### src/rtl/difftest_step_ctrl.sv
// Difftest step controller: batches per-core commit steps into host step requests,
// tracks cycle/instruction counts and latches a sticky termination reason.
module difftest_step_ctrl #(
    parameter int NUM_CORES    = 1,
    parameter int STEP_WIDTH   = 8,
    parameter int ACC_WIDTH    = 24,
    parameter int BATCH_STEPS  = 64,
    parameter int FLUSH_CYCLES = 256
) (
    input  logic                            clock,
    input  logic                            reset,
    input  logic [NUM_CORES*STEP_WIDTH-1:0] core_step,
    input  logic [63:0]                     cfg_max_cycles,
    input  logic [63:0]                     cfg_max_instrs,
    output logic                            req_valid,
    output logic [ACC_WIDTH-1:0]            req_step,
    input  logic                            req_ready,
    input  logic                            host_result_valid,
    input  logic [31:0]                     host_result_code,
    output logic                            init_pulse,
    output logic                            stall,
    output logic [63:0]                     cycle_count,
    output logic [63:0]                     instr_count,
    output logic                            done,
    output logic [1:0]                      exit_reason,
    output logic [31:0]                     exit_code
);

    localparam int SINCE_W = $clog2(FLUSH_CYCLES + 1);
    localparam int AW1     = ACC_WIDTH + 1;
    // Stall once one more worst-case cycle of commits could overflow acc.
    localparam logic [AW1-1:0] STALL_TH =
        {1'b0, {ACC_WIDTH{1'b1}}} - AW1'(NUM_CORES * (2**STEP_WIDTH - 1));

    typedef enum logic [1:0] {ST_INIT, ST_RUN, ST_DONE} state_t;
    state_t state, state_nxt;

    logic [NUM_CORES*STEP_WIDTH-1:0] step_d;
    logic [ACC_WIDTH-1:0]            acc, pend_step, step_sum;
    logic                            pend_valid;
    logic [SINCE_W-1:0]              since;
    logic run, fire, load, term_fail, term_instr, term_cycle, term;

    always_comb begin
        step_sum = '0;
        for (int i = 0; i < NUM_CORES; i++)
            step_sum = step_sum + ACC_WIDTH'(step_d[i*STEP_WIDTH +: STEP_WIDTH]);
    end

    assign run        = (state == ST_RUN);
    assign req_valid  = pend_valid & run;
    assign req_step   = pend_step;
    assign fire       = req_valid & req_ready;
    assign init_pulse = (state == ST_INIT) & ~reset;
    assign done       = (state == ST_DONE);
    assign stall      = {1'b0, acc} >= STALL_TH;

    // A fire frees the slot in the same cycle, so back-to-back requests are possible.
    assign load = run && (!pend_valid || fire) &&
                  (acc >= ACC_WIDTH'(BATCH_STEPS) ||
                   (acc != '0 && since >= SINCE_W'(FLUSH_CYCLES)));

    assign term_fail  = host_result_valid && (host_result_code != 32'd0);
    assign term_instr = (cfg_max_instrs != 64'd0) && (instr_count >= cfg_max_instrs);
    assign term_cycle = (cfg_max_cycles != 64'd0) && (cycle_count >= cfg_max_cycles);
    assign term       = run && (term_fail || term_instr || term_cycle);

    always_ff @(posedge clock) begin
        if (reset) state <= ST_INIT;
        else       state <= state_nxt;
    end

    always_comb begin
        state_nxt = state;
        case (state)
            ST_INIT: state_nxt = ST_RUN;
            ST_RUN:  if (term) state_nxt = ST_DONE;
            default: state_nxt = state;
        endcase
    end

    always_ff @(posedge clock) begin
        if (reset) begin
            step_d      <= '0;
            acc         <= '0;
            pend_step   <= '0;
            pend_valid  <= 1'b0;
            since       <= '0;
            cycle_count <= '0;
            instr_count <= '0;
            exit_reason <= 2'd0;
            exit_code   <= 32'd0;
        end else begin
            step_d <= core_step;
            // The terminating cycle is not counted, so the count freezes at the limit.
            if (state != ST_DONE && !term)
                cycle_count <= cycle_count + 64'd1;
            if (run) begin
                if (load) begin
                    pend_step  <= acc;
                    pend_valid <= 1'b1;
                    acc        <= step_sum;
                    since      <= '0;
                end else begin
                    acc <= acc + step_sum;
                    if (since < SINCE_W'(FLUSH_CYCLES))
                        since <= since + SINCE_W'(1);
                    if (fire)
                        pend_valid <= 1'b0;
                end
                if (fire)
                    instr_count <= instr_count + 64'(pend_step);
                if (term) begin
                    if (term_fail) begin
                        exit_reason <= 2'd1;
                        exit_code   <= host_result_code;
                    end else if (term_instr) begin
                        exit_reason <= 2'd2;
                        exit_code   <= 32'hFF;
                    end else begin
                        exit_reason <= 2'd3;
                        exit_code   <= 32'd0;
                    end
                end
            end
        end
    end

endmodule

### config.mk
export PLATFORM = asap7
export DESIGN_NAME = difftest_step_ctrl
export DESIGN_NICKNAME = d
export VERILOG_FILES = /design/src/rtl/difftest_step_ctrl.sv
export SDC_FILE = /design/constraint.sdc
export NUM_CORES = 1
export LEC_CHECK = 0
export BUFFER_PORTS_ARGS = -buffer_cell BUFx2_ASAP7_75t_R
export CORE_MARGIN = 1
export CORE_UTILIZATION = 60
export CORNER = TC
export CTS_CLUSTER_SIZE = 14
export DETAILED_ROUTE_END_ITERATION = 6
export MAX_ROUTING_LAYER = M5
export PLACE_DENSITY = 0.93
export RECOVER_POWER = 100
export SETUP_SLACK_MARGIN = 15.0
export SYNTH_ARGS = -nofsm -noshare
export SYNTH_HDL_FRONTEND = slang
export SYNTH_SLANG_ARGS = --single-unit
### constraint.sdc
# times in ps, capacitances in fF
create_clock -name clock -period 1495 [get_ports clock]
set_clock_uncertainty 20 [all_clocks]
set_input_delay 224.25 -clock clock [delete_from_list [all_inputs] [get_ports clock]]
set_output_delay 224.25 -clock clock [all_outputs]
set_load 3 [all_outputs]
### Word level (Yosys, flattened, before mapping)

Index checks and enable logic that the tools add are counted.

| storage, ports and cells | value |
|---|---|
| word-level logic and storage cells | 67 |
| register bits after elaboration | 230 |
| input bits | 172 |

| cells by class | value |
|---|---|
| equality and inequality tests | 4 |
| bitwise logic cells | 4 |
| reductions and logical operators | 28 |
| add/sub/neg operators | 4 |
| muxes and demuxes | 11 |
| $lt $le $gt $ge | 6 |

Operators with widths:

| operator | number |
|---|---|
| 64-bit >= comparator | 2 |
| 64-bit nonzero test | 2 |
| 64-bit by 1-bit adder with 64-bit output (second input constant) | 1 |
| 64-bit by 24-bit adder with 64-bit output | 1 |
| 32-bit two-way mux | 1 |
| 32-bit nonzero test | 1 |
| 24-bit by 8-bit adder with 24-bit output | 1 |
| 24-bit >= comparator (second input constant) | 1 |
| 24-bit by 7-bit >= comparator with 1-bit output (second input constant) | 1 |
| 24-bit two-way mux | 1 |
| 24-bit nonzero test | 1 |
| 9-bit two-way mux | 2 |
| 2-bit AND reduction | 6 |
| 9-bit by 1-bit adder with 9-bit output (second input constant) | 1 |
| 9-bit >= comparator (second input constant) | 1 |
| 9-bit < comparator (second input constant) | 1 |
| 1-bit logical AND | 8 |
| 8-bit two-way mux | 1 |
| 2-bit nonzero test | 3 |
| 1-bit logical OR | 4 |
| 2-bit two-way mux | 2 |
| 2-bit one-hot mux with 2 select lines | 1 |
| 1-bit AND | 3 |
| 1-bit two-way mux | 3 |
| other kinds (7) | 8 |

### Logic depth before layout (Yosys ltp)

Gate-level depths: netlist (run 1).

| logic depth | value |
|---|---|
| depth in word-level cells | 8 |
| gate-level depth with buffers | 15 |
| depth with buffers taken out | 13 |

### Worst setup path before layout (run 1)

OpenSTA, ideal clock, no wires.

| timing path | value |
|---|---|
| path kind | input -> register |
| start point | input cfg_max_instrs[47] |
| end point | register exit_code[14] |
| stages on the path | 13 |
| required time | 1,457.0 ps |
| slack | 853.7 ps |
| arrival time | 603.3 ps |
| cells stage by stage | AND2x2 -> OR5x1 -> OR4x1 -> OR4x1 -> OR4x1 -> AO21x1 -> NAND2x1 -> OA21x2 -> BUFx3 -> BUFx3 -> BUFx2 -> AND3x1 -> OA21x2 |

| between the ends | value |
|---|---|
| longest elaborated chain between the ends | 6 |
| elaborated cells between the ends (all ways) | 7 |
| those cells by class | order compare (1); reduce/logical (6) |

RTL lines:

| element | RTL line | source |
|---|---|---|
| start: declaration | 14 | `input logic [63:0] cfg_max_instrs,` |
| 64-bit >= comparator / 64-bit nonzero test (equally long branches) | 64 | `assign term_instr = (cfg_max_instrs != 64'd0) && (instr_count >= cfg_max_instrs);` |
| 1-bit logical AND (*) | 64 |  |
| 1-bit logical OR (*) (2 in series) | 66 | `assign term = run && (term_fail \|\| term_instr \|\| term_cycle);` |
| 1-bit logical AND (*) | 66 |  |
| 2-bit AND reduction (no source line) (*) | -- |  |
| end signal: assignment | 116 | `exit_code <= host_result_code;` |
| end: declaration | 26 | `output logic [31:0] exit_code` |

Mark *: on every way between the ends. The rest lies on a longest branch, timed or not.
A chain may end at the register's enable or synchronous reset.

### Worst setup path after layout (run 1)

| timing path | value |
|---|---|
| start point | input reset |
| end point | output init_pulse |

| between the ends | value |
|---|---|
| longest elaborated chain between the ends | 2 |

RTL lines:

| element | RTL line | source |
|---|---|---|
| start: declaration | 11 | `input logic reset,` |
| 1-bit inverter | 54 | `assign init_pulse = (state == ST_INIT) & ~reset;` |
| 1-bit AND | 54 |  |
| end: declaration | 20 | `output logic init_pulse,` |

No other way between the ends.

==> results of run 1 <==
[logic make-up after synthesis]
group                      count (synthesis)
xor gates and xnor gates                 175
buffers and inverters                    348
DFF                                      230
and+or+nand+nor                          725
adders and majority gates                 58
AOI/OAI and AO/OA                        344
[where the power goes]
part           leakage (nW)   total, W  internal, W  switching, W
Clock                  9.85   0.000157    0.0000913     0.0000660
Sequential             50.6   0.000197     0.000191    0.00000671
Combinational           197  0.0000723    0.0000340     0.0000380
Total                   258   0.000427     0.000316      0.000111
[path summary, 6_finish.rpt]
check	slack (ps)	to
max reg2reg	866	cycle_count[27]$_SDFFE_PP0P_
min reg2reg	46	since[5]$_SDFFE_PP0P_
max	518	init_pulse
min	46	since[5]$_SDFFE_PP0P_
[through the flow]
step / area (um^2) / instances / hold WS, ps / setup WS (ps)
final: 259 / 2331 / 46.1 / 518
after global routing: 259 / 2331 / 48.9 / 495
after CTS: 259 / 2331 / 46.5 / 768
after detailed placement: 252 / 2279 / 46.2 / 726
after global placement: 252 / 2279 / 45.2 / 737
after floorplan: 229 / 1880 / 41.3 / 854
[area by class of cell]
class                           count  area (um^2)  area share
Multi-Input combinational cell   1302          143       0.553
Clock inverter                      1       0.0729    0.000281
Timing Repair Buffer              365         26.6       0.103
Inverter                          238         10.4      0.0402
Tap cell                          144         4.20      0.0162
Sequential cell                   230         67.1       0.259
Clock buffer                       51         7.46      0.0288
[registers in the layout, indices dropped and copies added, names as in the netlist]
signal and count:
since 9, state 2, step_d 8, cycle_count 64, exit_reason 2, exit_code 32, instr_count 64, pend_valid 1
req_step 24, acc 24
[per-layer routing]
metal / vias up / global-route usage / wire length [um]
M5: 0 / 0.0428 / 288
M2: 9689 / 0.316 / 1840
M7: - / - / 0
M4: 267 / 0.0521 / 893
M3: 1596 / 0.282 / 2640
M1: 7039 / - / -
M6: 0 / - / 0
[layout by cell type (no fill, tap or decap), types with 4 or more instances in the layout]
master | Yosys | routed
BUFx2 | 98 | 370
INVx1 | 238 | 238
DFFHQNx1 | 230 | 230
AND2x2 | 143 | 143
XNOR2x2 | 111 | 111
OR3x1 | 105 | 105
AND3x1 | 99 | 99
NAND2x1 | 94 | 94
OR4x1 | 88 | 88
OA211x2 | 77 | 77
AO21x1 | 75 | 75
OR2x2 | 70 | 70
OAI21x1 | 60 | 60
XOR2x2 | 59 | 59
MAJx2 | 55 | 55
OR5x1 | 47 | 47
OA21x2 | 46 | 46
NOR2x1 | 40 | 40
BUFx8 | 0 | 26
OA22x2 | 21 | 21
OAI22x1 | 17 | 17
AND4x1 | 17 | 17
AOI21x1 | 15 | 15
AND5x1 | 11 | 11
BUFx4f | 1 | 11
AO221x1 | 7 | 7
NOR3x1 | 6 | 6
AOI211x1 | 5 | 5
XNOR2x1 | 5 | 5
AO32x1 | 4 | 4
AOI221x1 | 4 | 4
BUFx10 | 0 | 4
[critical path: stages]
cell    delay, ps
BUFx2          56
INVx1         311
AND3x1         73
BUFx2          29
==> out/qor.yml, run 1 <==
status: "complete, but fails checks"
violations: "max-capacitance violations, max-slew violations"
final.fill_count: 1772
crit_path_max_fanout: 102
grtUsageTotal: 0.185
cts_made_buffers: 28
startpoint: "reset"
fin_tns_setup_ps: 0
grt_max_degree: 103
io_buffers: 361
post-route-util: 0.684
dr.first_iter.drc_count: 476
powerDensity_nw_per_um2: 1650
drtAntennaViolNets: 0
synth_area_um2: 229
synth_common_cells: "INVx1, DFFHQNx1, AND2x2"
wl_per_cell_um: 2.43
cts.clk_slew.worst_paths_ps: 16
ys_types: 42
diodes: 0
drt-total-wl_mm: 5.66
hpwlAfterDp_mm: 4.50
die-area_um2: 464
async_flop_share: 0
postCtsSetupRepairBufs: 0
drv_cap: 1
hold_path.class: "register to register"
synth_compound_area_frac: 0.174
period_share: 0.653
routabilityCongestion: 0.744
yosysSeqAreaShare: 0.293
rsz0062_at_grt: "false"
ctsHoldBuffers: 0
synth_comb_area_leader: "simple AND/OR/NAND/NOR gates"
worstMarginPinSlew_ps: 694
grt_overflow: 0
critPathRequiredTime_ps: 1251
syn-num-nets: 2055
yosysTopAreaCell: "DFFHQNx1"
power_w: 0.000427
synth.avg_cell_area_um2: 0.122
fmax_ghz: 1.02
synth-xor-area-share: 0.123
htree_levels: 1
setup_violations: 0
cts_tree: "done"
synth.area.top_cells: "DFFHQNx1, XNOR2x2, AND2x2"
ys_warn_count: 1
ys_ff_latch: 230
start_kind: "input port"
synthCells: 1880
leakagePower_nw: 258
cts_resized: 0
cts.sinks: 230
vias: 18591
pin_count: 362
die_x_um: 21.5
drt_pre_antenna_iters: 4
clk_path_buf_depth: 3
grt_pass1_wl_mm: 8.63
cp-end-kind: "primary output"
core_um2: 379
avgViaCountPerCell: 7.98
initial_utilization: 0.604
clock_tree.root_cell: "BUFx4"
drc_errors: 0
yosys.area_share.adder: 0.0342
clk_latency_ps: 100
hold_viol: 0
min_from: "since[5]$_SDFFE_PP0P_"
rr_worst_depth: 11
r2r_start: "instr_count[46]$_SDFFE_PP0P_"
rows: 72
slew_violations: 103
synth.most_common_cell: "INVx1"
synthFlopType: "DFFHQNx1"
fin_nets: 2340
grt_pass1_vias: 17102
drive_gt1_frac: 0.462
period_needed_ps: 977
area_growth_pct: 13.1
relSlewSlack: -1.17
synth.top_cell.area_share: 0.293
dieHeight_um: 21.5
cp.arrival_ps: 733
synth_simple_gate_area_frac: 0.294
crit_type: "input port to primary output"
ir_drop_v: 0.000720
min_path_cells: 2
(Power assumes the default switching activity.)
==> run 2, diff against run 1 <==
--- a/config.mk
+++ b/config.mk
@@ -7,12 +7,12 @@
 export LEC_CHECK = 0
 export BUFFER_PORTS_ARGS = -buffer_cell BUFx2_ASAP7_75t_R
 export CORE_MARGIN = 1
-export CORE_UTILIZATION = 60
+export CORE_UTILIZATION = 57
 export CORNER = TC
 export CTS_CLUSTER_SIZE = 14
 export DETAILED_ROUTE_END_ITERATION = 6
 export MAX_ROUTING_LAYER = M5
-export PLACE_DENSITY = 0.93
+export PLACE_DENSITY = 0.89
 export RECOVER_POWER = 100
 export SETUP_SLACK_MARGIN = 15.0
 export SYNTH_ARGS = -nofsm -noshare
==> constraint.sdc (replaced) <==
# times in ps, capacitances in fF
create_clock -name clock -period 940 [get_ports clock]
set_clock_uncertainty 20 [all_clocks]
set_input_delay 141 -clock clock [delete_from_list [all_inputs] [get_ports clock]]
set_output_delay 141 -clock clock [all_outputs]
set_load 3 [all_outputs]
==> run 2 against run 1 <==
The run still ends with max-capacitance violations, max-slew violations unresolved. Critical path depth did not move. Clock power rose by 53%. Worst hold slack got worse by 7.2 ps. Die area rose by 4.8%. Setup slack got worse by 260 ps. Sequential share of layout area barely moved. Cell area fell by 0.17%. Flip-flop and latch count did not move. Total power rose by 56%. Critical path type unchanged. Critical endpoint unchanged. Largest cell class unchanged.
==> out/qor.yml, run 2 (synthesized netlist as in run 1, its figures left out) <==
drv_cap: 1
avgViaCountPerCell: 8.01
critPathRequiredTime_ps: 779
violations: "max-capacitance violations, max-slew violations"
layout_common_cells: "BUFx2, INVx1, DFFHQNx1, AND2x2, XNOR2x2"
wl_m3_mm: 2.67
cts_made_buffers: 28
r2r_slack_ps: 314
setup_violations: 0
r2r_start: "instr_count[46]$_SDFFE_PP0P_"
cts.sinks: 230
multi_input_area_um2: 143
grt_max_degree: 84
drtAntennaViolNets: 0
wl_m4_um: 785
slew_violations: 84
cts_resized: 0
status: "complete, but fails checks"
reg2reg_to: "cycle_count[33]$_SDFFE_PP0P_"
grt_overflow: 0
clock_tree.root_cell: "BUFx4"
die-area_um2: 486
hold_path_end: "step_d[0]$_SDFF_PP0_"
drt-total-wl_mm: 5.68
final.fill_count: 1975
cts.clk_slew.worst_paths_ps: 15
cts_tree: "done"
grtUsageTotal: 0.176
drt_pre_antenna_iters: 4
initial_utilization: 0.582
start_kind: "input port"
drc_errors: 0
die_x_um: 22.0
layout_commonest_cell: "BUFx2"
pre_cts_slack_ps: 261
diodes: 0
fin_tns_setup_ps: 0
routabilityCongestion: 0.725
drive_gt1_frac: 0.460
powerDensity_nw_per_um2: 2580
fmax_ghz: 1.46
min_from: "core_step[0]"
power_w: 0.000668
hpwlAfterDp_mm: 4.52
ir_drop_v: 0.00107
dr.first_iter.drc_count: 513
min_path_cells: 2
ctsHoldBuffers: 0
wl_per_cell_um: 2.44
pin_count: 362
area_growth_pct: 12.9
worst_slack_ps: 254
seq_area_um2: 67.1
period_needed_ps: 686
io_buffers: 361
fin_nets: 2341
clk_path_buf_depth: 3
hold_path.class: "input port to register"
vias: 18644
cp.arrival_ps: 525
hold_viol: 0
rows: 73
relSlewSlack: -0.611
period_share: 0.730
rsz0062_at_grt: "false"
wl_m2_mm: 1.97
cp-end-kind: "primary output"
grt_pass1_vias: 16971
leakagePower_nw: 257
grt_pass1_wl_mm: 8.58
rr_worst_depth: 11
htree_levels: 1
dieHeight_um: 22.0
crit_type: "input port to primary output"
clk_latency_ps: 101
biggestRegsByFlops: "cycle_count (64), instr_count (64), exit_code (32)"
worstMarginPinSlew_ps: 515
core_um2: 394
postCtsSetupRepairBufs: 0
crit_path_max_fanout: 83
[run 2: report_power, final]
| part | switching, W | leakage (nW) | total, W | internal, W |
|---|---|---|---|---|
| registers | 0.0000107 | 50.6 | 0.000314 | 0.000303 |
| logic | 0.0000600 | 197 | 0.000114 | 0.0000541 |
| clock network | 0.000103 | 9.23 | 0.000240 | 0.000137 |
[run 2: critical path: stages]
cell,delay (ps)
BUFx2,57
INVx1,232
AND3x1,57
BUFx2,27
[run 2: through the flow]
step | utilization | cells | area (um^2) | hold slack, ps
floorplan | - | 1880 | 229 | 41.3
global placement | 0.639 | 2282 | 252 | 45.2
detailed placement | 0.639 | 2282 | 252 | 45.1
CTS | 0.657 | 2329 | 259 | 32.5
global route | 0.657 | 2329 | 259 | 29.5
finish | 0.657 | 2329 | 259 | 39.0
[run 2: layer usage]
metal,track usage,vias up,share of wire
M3,0.274,1492,0.47
M4,0.0448,263,0.14
M6,-,0,0
M7,-,-,0
M2,0.299,9852,0.35
M5,0.0393,0,0.045
M1,-,7037,-
[run 2: final cells by class]
type / count / area share
Timing Repair Buffer: 366 / 0.103
Tap cell: 146 / 0.0165
Clock buffer: 47 / 0.0271
Inverter: 238 / 0.0403
Multi-Input combinational cell: 1302 / 0.554
Sequential cell: 230 / 0.259
[run 2: worst max-delay path by stage]
stage / start / to / cells past startpoint
floorplan: instr_count[1]$_SDFFE_PP0P_ / instr_count[51]$_SDFFE_PP0P_ / 14
global placement: cfg_max_instrs[47] / cycle_count[41]$_SDFFE_PP0P_ / 12
detailed placement: cfg_max_instrs[46] / cycle_count[28]$_SDFFE_PP0P_ / 12
CTS: instr_count[46]$_SDFFE_PP0P_ / cycle_count[33]$_SDFFE_PP0P_ / 11
global route: reset / init_pulse / 4
finish: reset / init_pulse / 4
==> run 3, diff against run 2 <==
==> constraint.sdc (replaced) <==
# times in ps, capacitances in fF
create_clock -name clock -period 639 [get_ports clock]
set_clock_uncertainty 20 [all_clocks]
set_input_delay 95.85 -clock clock [delete_from_list [all_inputs] [get_ports clock]]
set_output_delay 95.85 -clock clock [all_outputs]
set_load 3 [all_outputs]
==> run 3 against run 2 <==
The flow finishes with violations (max-slew violations). Register-to-register slack lost 270 ps. Largest cell class unchanged. Die area unchanged. Setup slack got worse by 210 ps. Critical path type is now register to register.
==> out/qor.yml, run 3 (synthesized netlist as in run 1, its figures left out) <==
diodes: 0
avgViaCountPerCell: 8.00
crit_type: "register to register"
ctsHoldBuffers: 8
powerDensity_nw_per_um2: 3840
min_path_cells: 3
grt_max_degree: 86
start_kind: "register"
htree_levels: 1
violations: "max-slew violations"
die_x_um: 22.0
hold_path.class: "input port to register"
area_growth_pct: 13.8
crit_path_max_fanout: 8
grt_pass1_wl_mm: 8.74
hold_viol: 0
slew_violations: 11
min_from: "core_step[4]"
cts.clk_slew.worst_paths_ps: 16
postCtsSetupRepairBufs: 0
cts.sinks: 230
rr_worst_depth: 13
wl_m2_mm: 1.92
grt_overflow: 0
drv_cap: 0
grtUsageTotal: 0.178
clock_tree.root_cell: "BUFx4"
initial_utilization: 0.582
wl_m3_mm: 2.73
period_needed_ps: 595
power_w: 0.00100
pin_count: 362
cts_made_buffers: 29
placed_cells: 2292
hpwlAfterDp_mm: 4.55
drt_pre_antenna_iters: 4
fin_area_um2: 261
leakagePower_nw: 260
layout_commonest_cell: "BUFx2"
rsz0062_at_grt: "false"
dieHeight_um: 22.0
io_buffers: 361
clk_latency_ps: 103
fmax_ghz: 1.68
cts_resized: 0
drt-total-wl_mm: 5.74
critPathRequiredTime_ps: 703
reg2reg_to: "instr_count[52]$_SDFFE_PP0P_"
slowest_delay_ps: 76
drive_gt1_frac: 0.465
vias: 18792
grt_pass1_vias: 17363
drc_errors: 0
core_um2: 394
worst_slack_ps: 43.5
pre_cts_slack_ps: 44.5
layout_common_cells: "BUFx2, INVx1, DFFHQNx1, AND2x2, XNOR2x2"
worstPathCellList: "INVx1 -> FAx1 -> MAJx2 -> MAJx2 -> OA21x2 -> OA21x2 -> OA211x2 -> OA21x2 -> OR4x1 -> OR4x1 -> OR4x1 -> XNOR2x2 -> AND2x2"
hold_path_end: "step_d[4]$_SDFF_PP0_"
die-area_um2: 486
cp.arrival_ps: 659
ir_drop_v: 0.00158
cts_tree: "done"
fin_tns_setup_ps: 0
rows: 73
fin_nets: 2360
r2r_slack_ps: 44
routabilityCongestion: 0.736
clk_path_buf_depth: 3
cp-end-kind: "register"
wl_per_cell_um: 2.44
dr.first_iter.drc_count: 424
r2r_start: "instr_count[1]$_SDFFE_PP0P_"
biggestRegsByFlops: "cycle_count (64), instr_count (64), exit_code (32)"
worstMarginPinSlew_ps: 322
setup_violations: 0
fin_cells: 2350
period_share: 0.932
crit_slowest_cell: "DFFHQNx1"
wl_m4_um: 843
place_area_um2: 253
drtAntennaViolNets: 0
status: "complete, but fails checks"
relSlewSlack: -0.00608
[run 3: cell count changes in the layout (fill, tap and decap cells not counted)]
cell / previous run / this run
BUFx10: 4 / 6
BUFx4f: 7 / 4
BUFx2: 371 / 387
CKINVDCx6p67: 0 / 1
BUFx3: 2 / 5
INVx3: 0 / 1
BUFx6f: 0 / 1
[run 3: per-stage QoR]
| stage | utilization | hold WS, ps |
|---|---|---|
| after floorplan | - | 41.3 |
| final | 0.662 | 9.06 |
| after detailed placement | 0.642 | 45.5 |
| after global placement | 0.642 | 45.0 |
| after global routing | 0.662 | 1.26 |
| after CTS | 0.663 | 4.55 |
[run 3: power by group]
group          internal [W]  switching [W]
clock              0.000211       0.000157
sequential         0.000446      0.0000158
combinational     0.0000807      0.0000891
total              0.000738       0.000262
[run 3: worst max-delay path, delay by kind of cell (launching register included)]
kind | cells | cell delay (ps)
AND/OR/NAND/NOR | 4 | 177
buffers and inverters | 1 | 35
XOR/XNOR | 1 | 31
AO/OA/AOI/OAI | 4 | 129
adder cells (fa/ha/maj) | 3 | 103
flip-flops | 1 | 76
[run 3: how the worst max path moves through the flow]
stage	start	endpoint	slack (ps)	cells past startpoint
after floorplan	instr_count[1]$_SDFFE_PP0P_	instr_count[51]$_SDFFE_PP0P_	77	14
after global placement	cfg_max_instrs[47]	cycle_count[28]$_SDFFE_PP0P_	54	12
after detailed placement	cfg_max_instrs[47]	cycle_count[28]$_SDFFE_PP0P_	44	12
after CTS	instr_count[1]$_SDFFE_PP0P_	instr_count[52]$_SDFFE_PP0P_	52	13
after global routing	instr_count[1]$_SDFFE_PP0P_	instr_count[62]$_SDFFE_PP0P_	35	13
final	instr_count[1]$_SDFFE_PP0P_	instr_count[52]$_SDFFE_PP0P_	44	13
[run 3: per-layer routing]
| metal | global-route usage | part of all wire | up-vias |
|---|---|---|---|
| M1 | - | - | 7078 |
| M2 | 0.299 | 0.33 | 9874 |
| M3 | 0.282 | 0.48 | 1564 |
| M4 | 0.0503 | 0.15 | 276 |
| M5 | 0.0343 | 0.044 | 0 |
| M6 | - | 0 | 0 |
| M7 | - | 0 | - |
[run 3: cell type report]
cell class / count / area [um^2]
Clock buffer: 48 / 7.20
Clock inverter: 2 / 0.423
Fill cell: 1932 / 133
Inverter: 238 / 10.4
Multi-Input combinational cell: 1302 / 143
Sequential cell: 230 / 67.1
Tap cell: 146 / 4.26
Timing Repair Buffer: 384 / 28.1
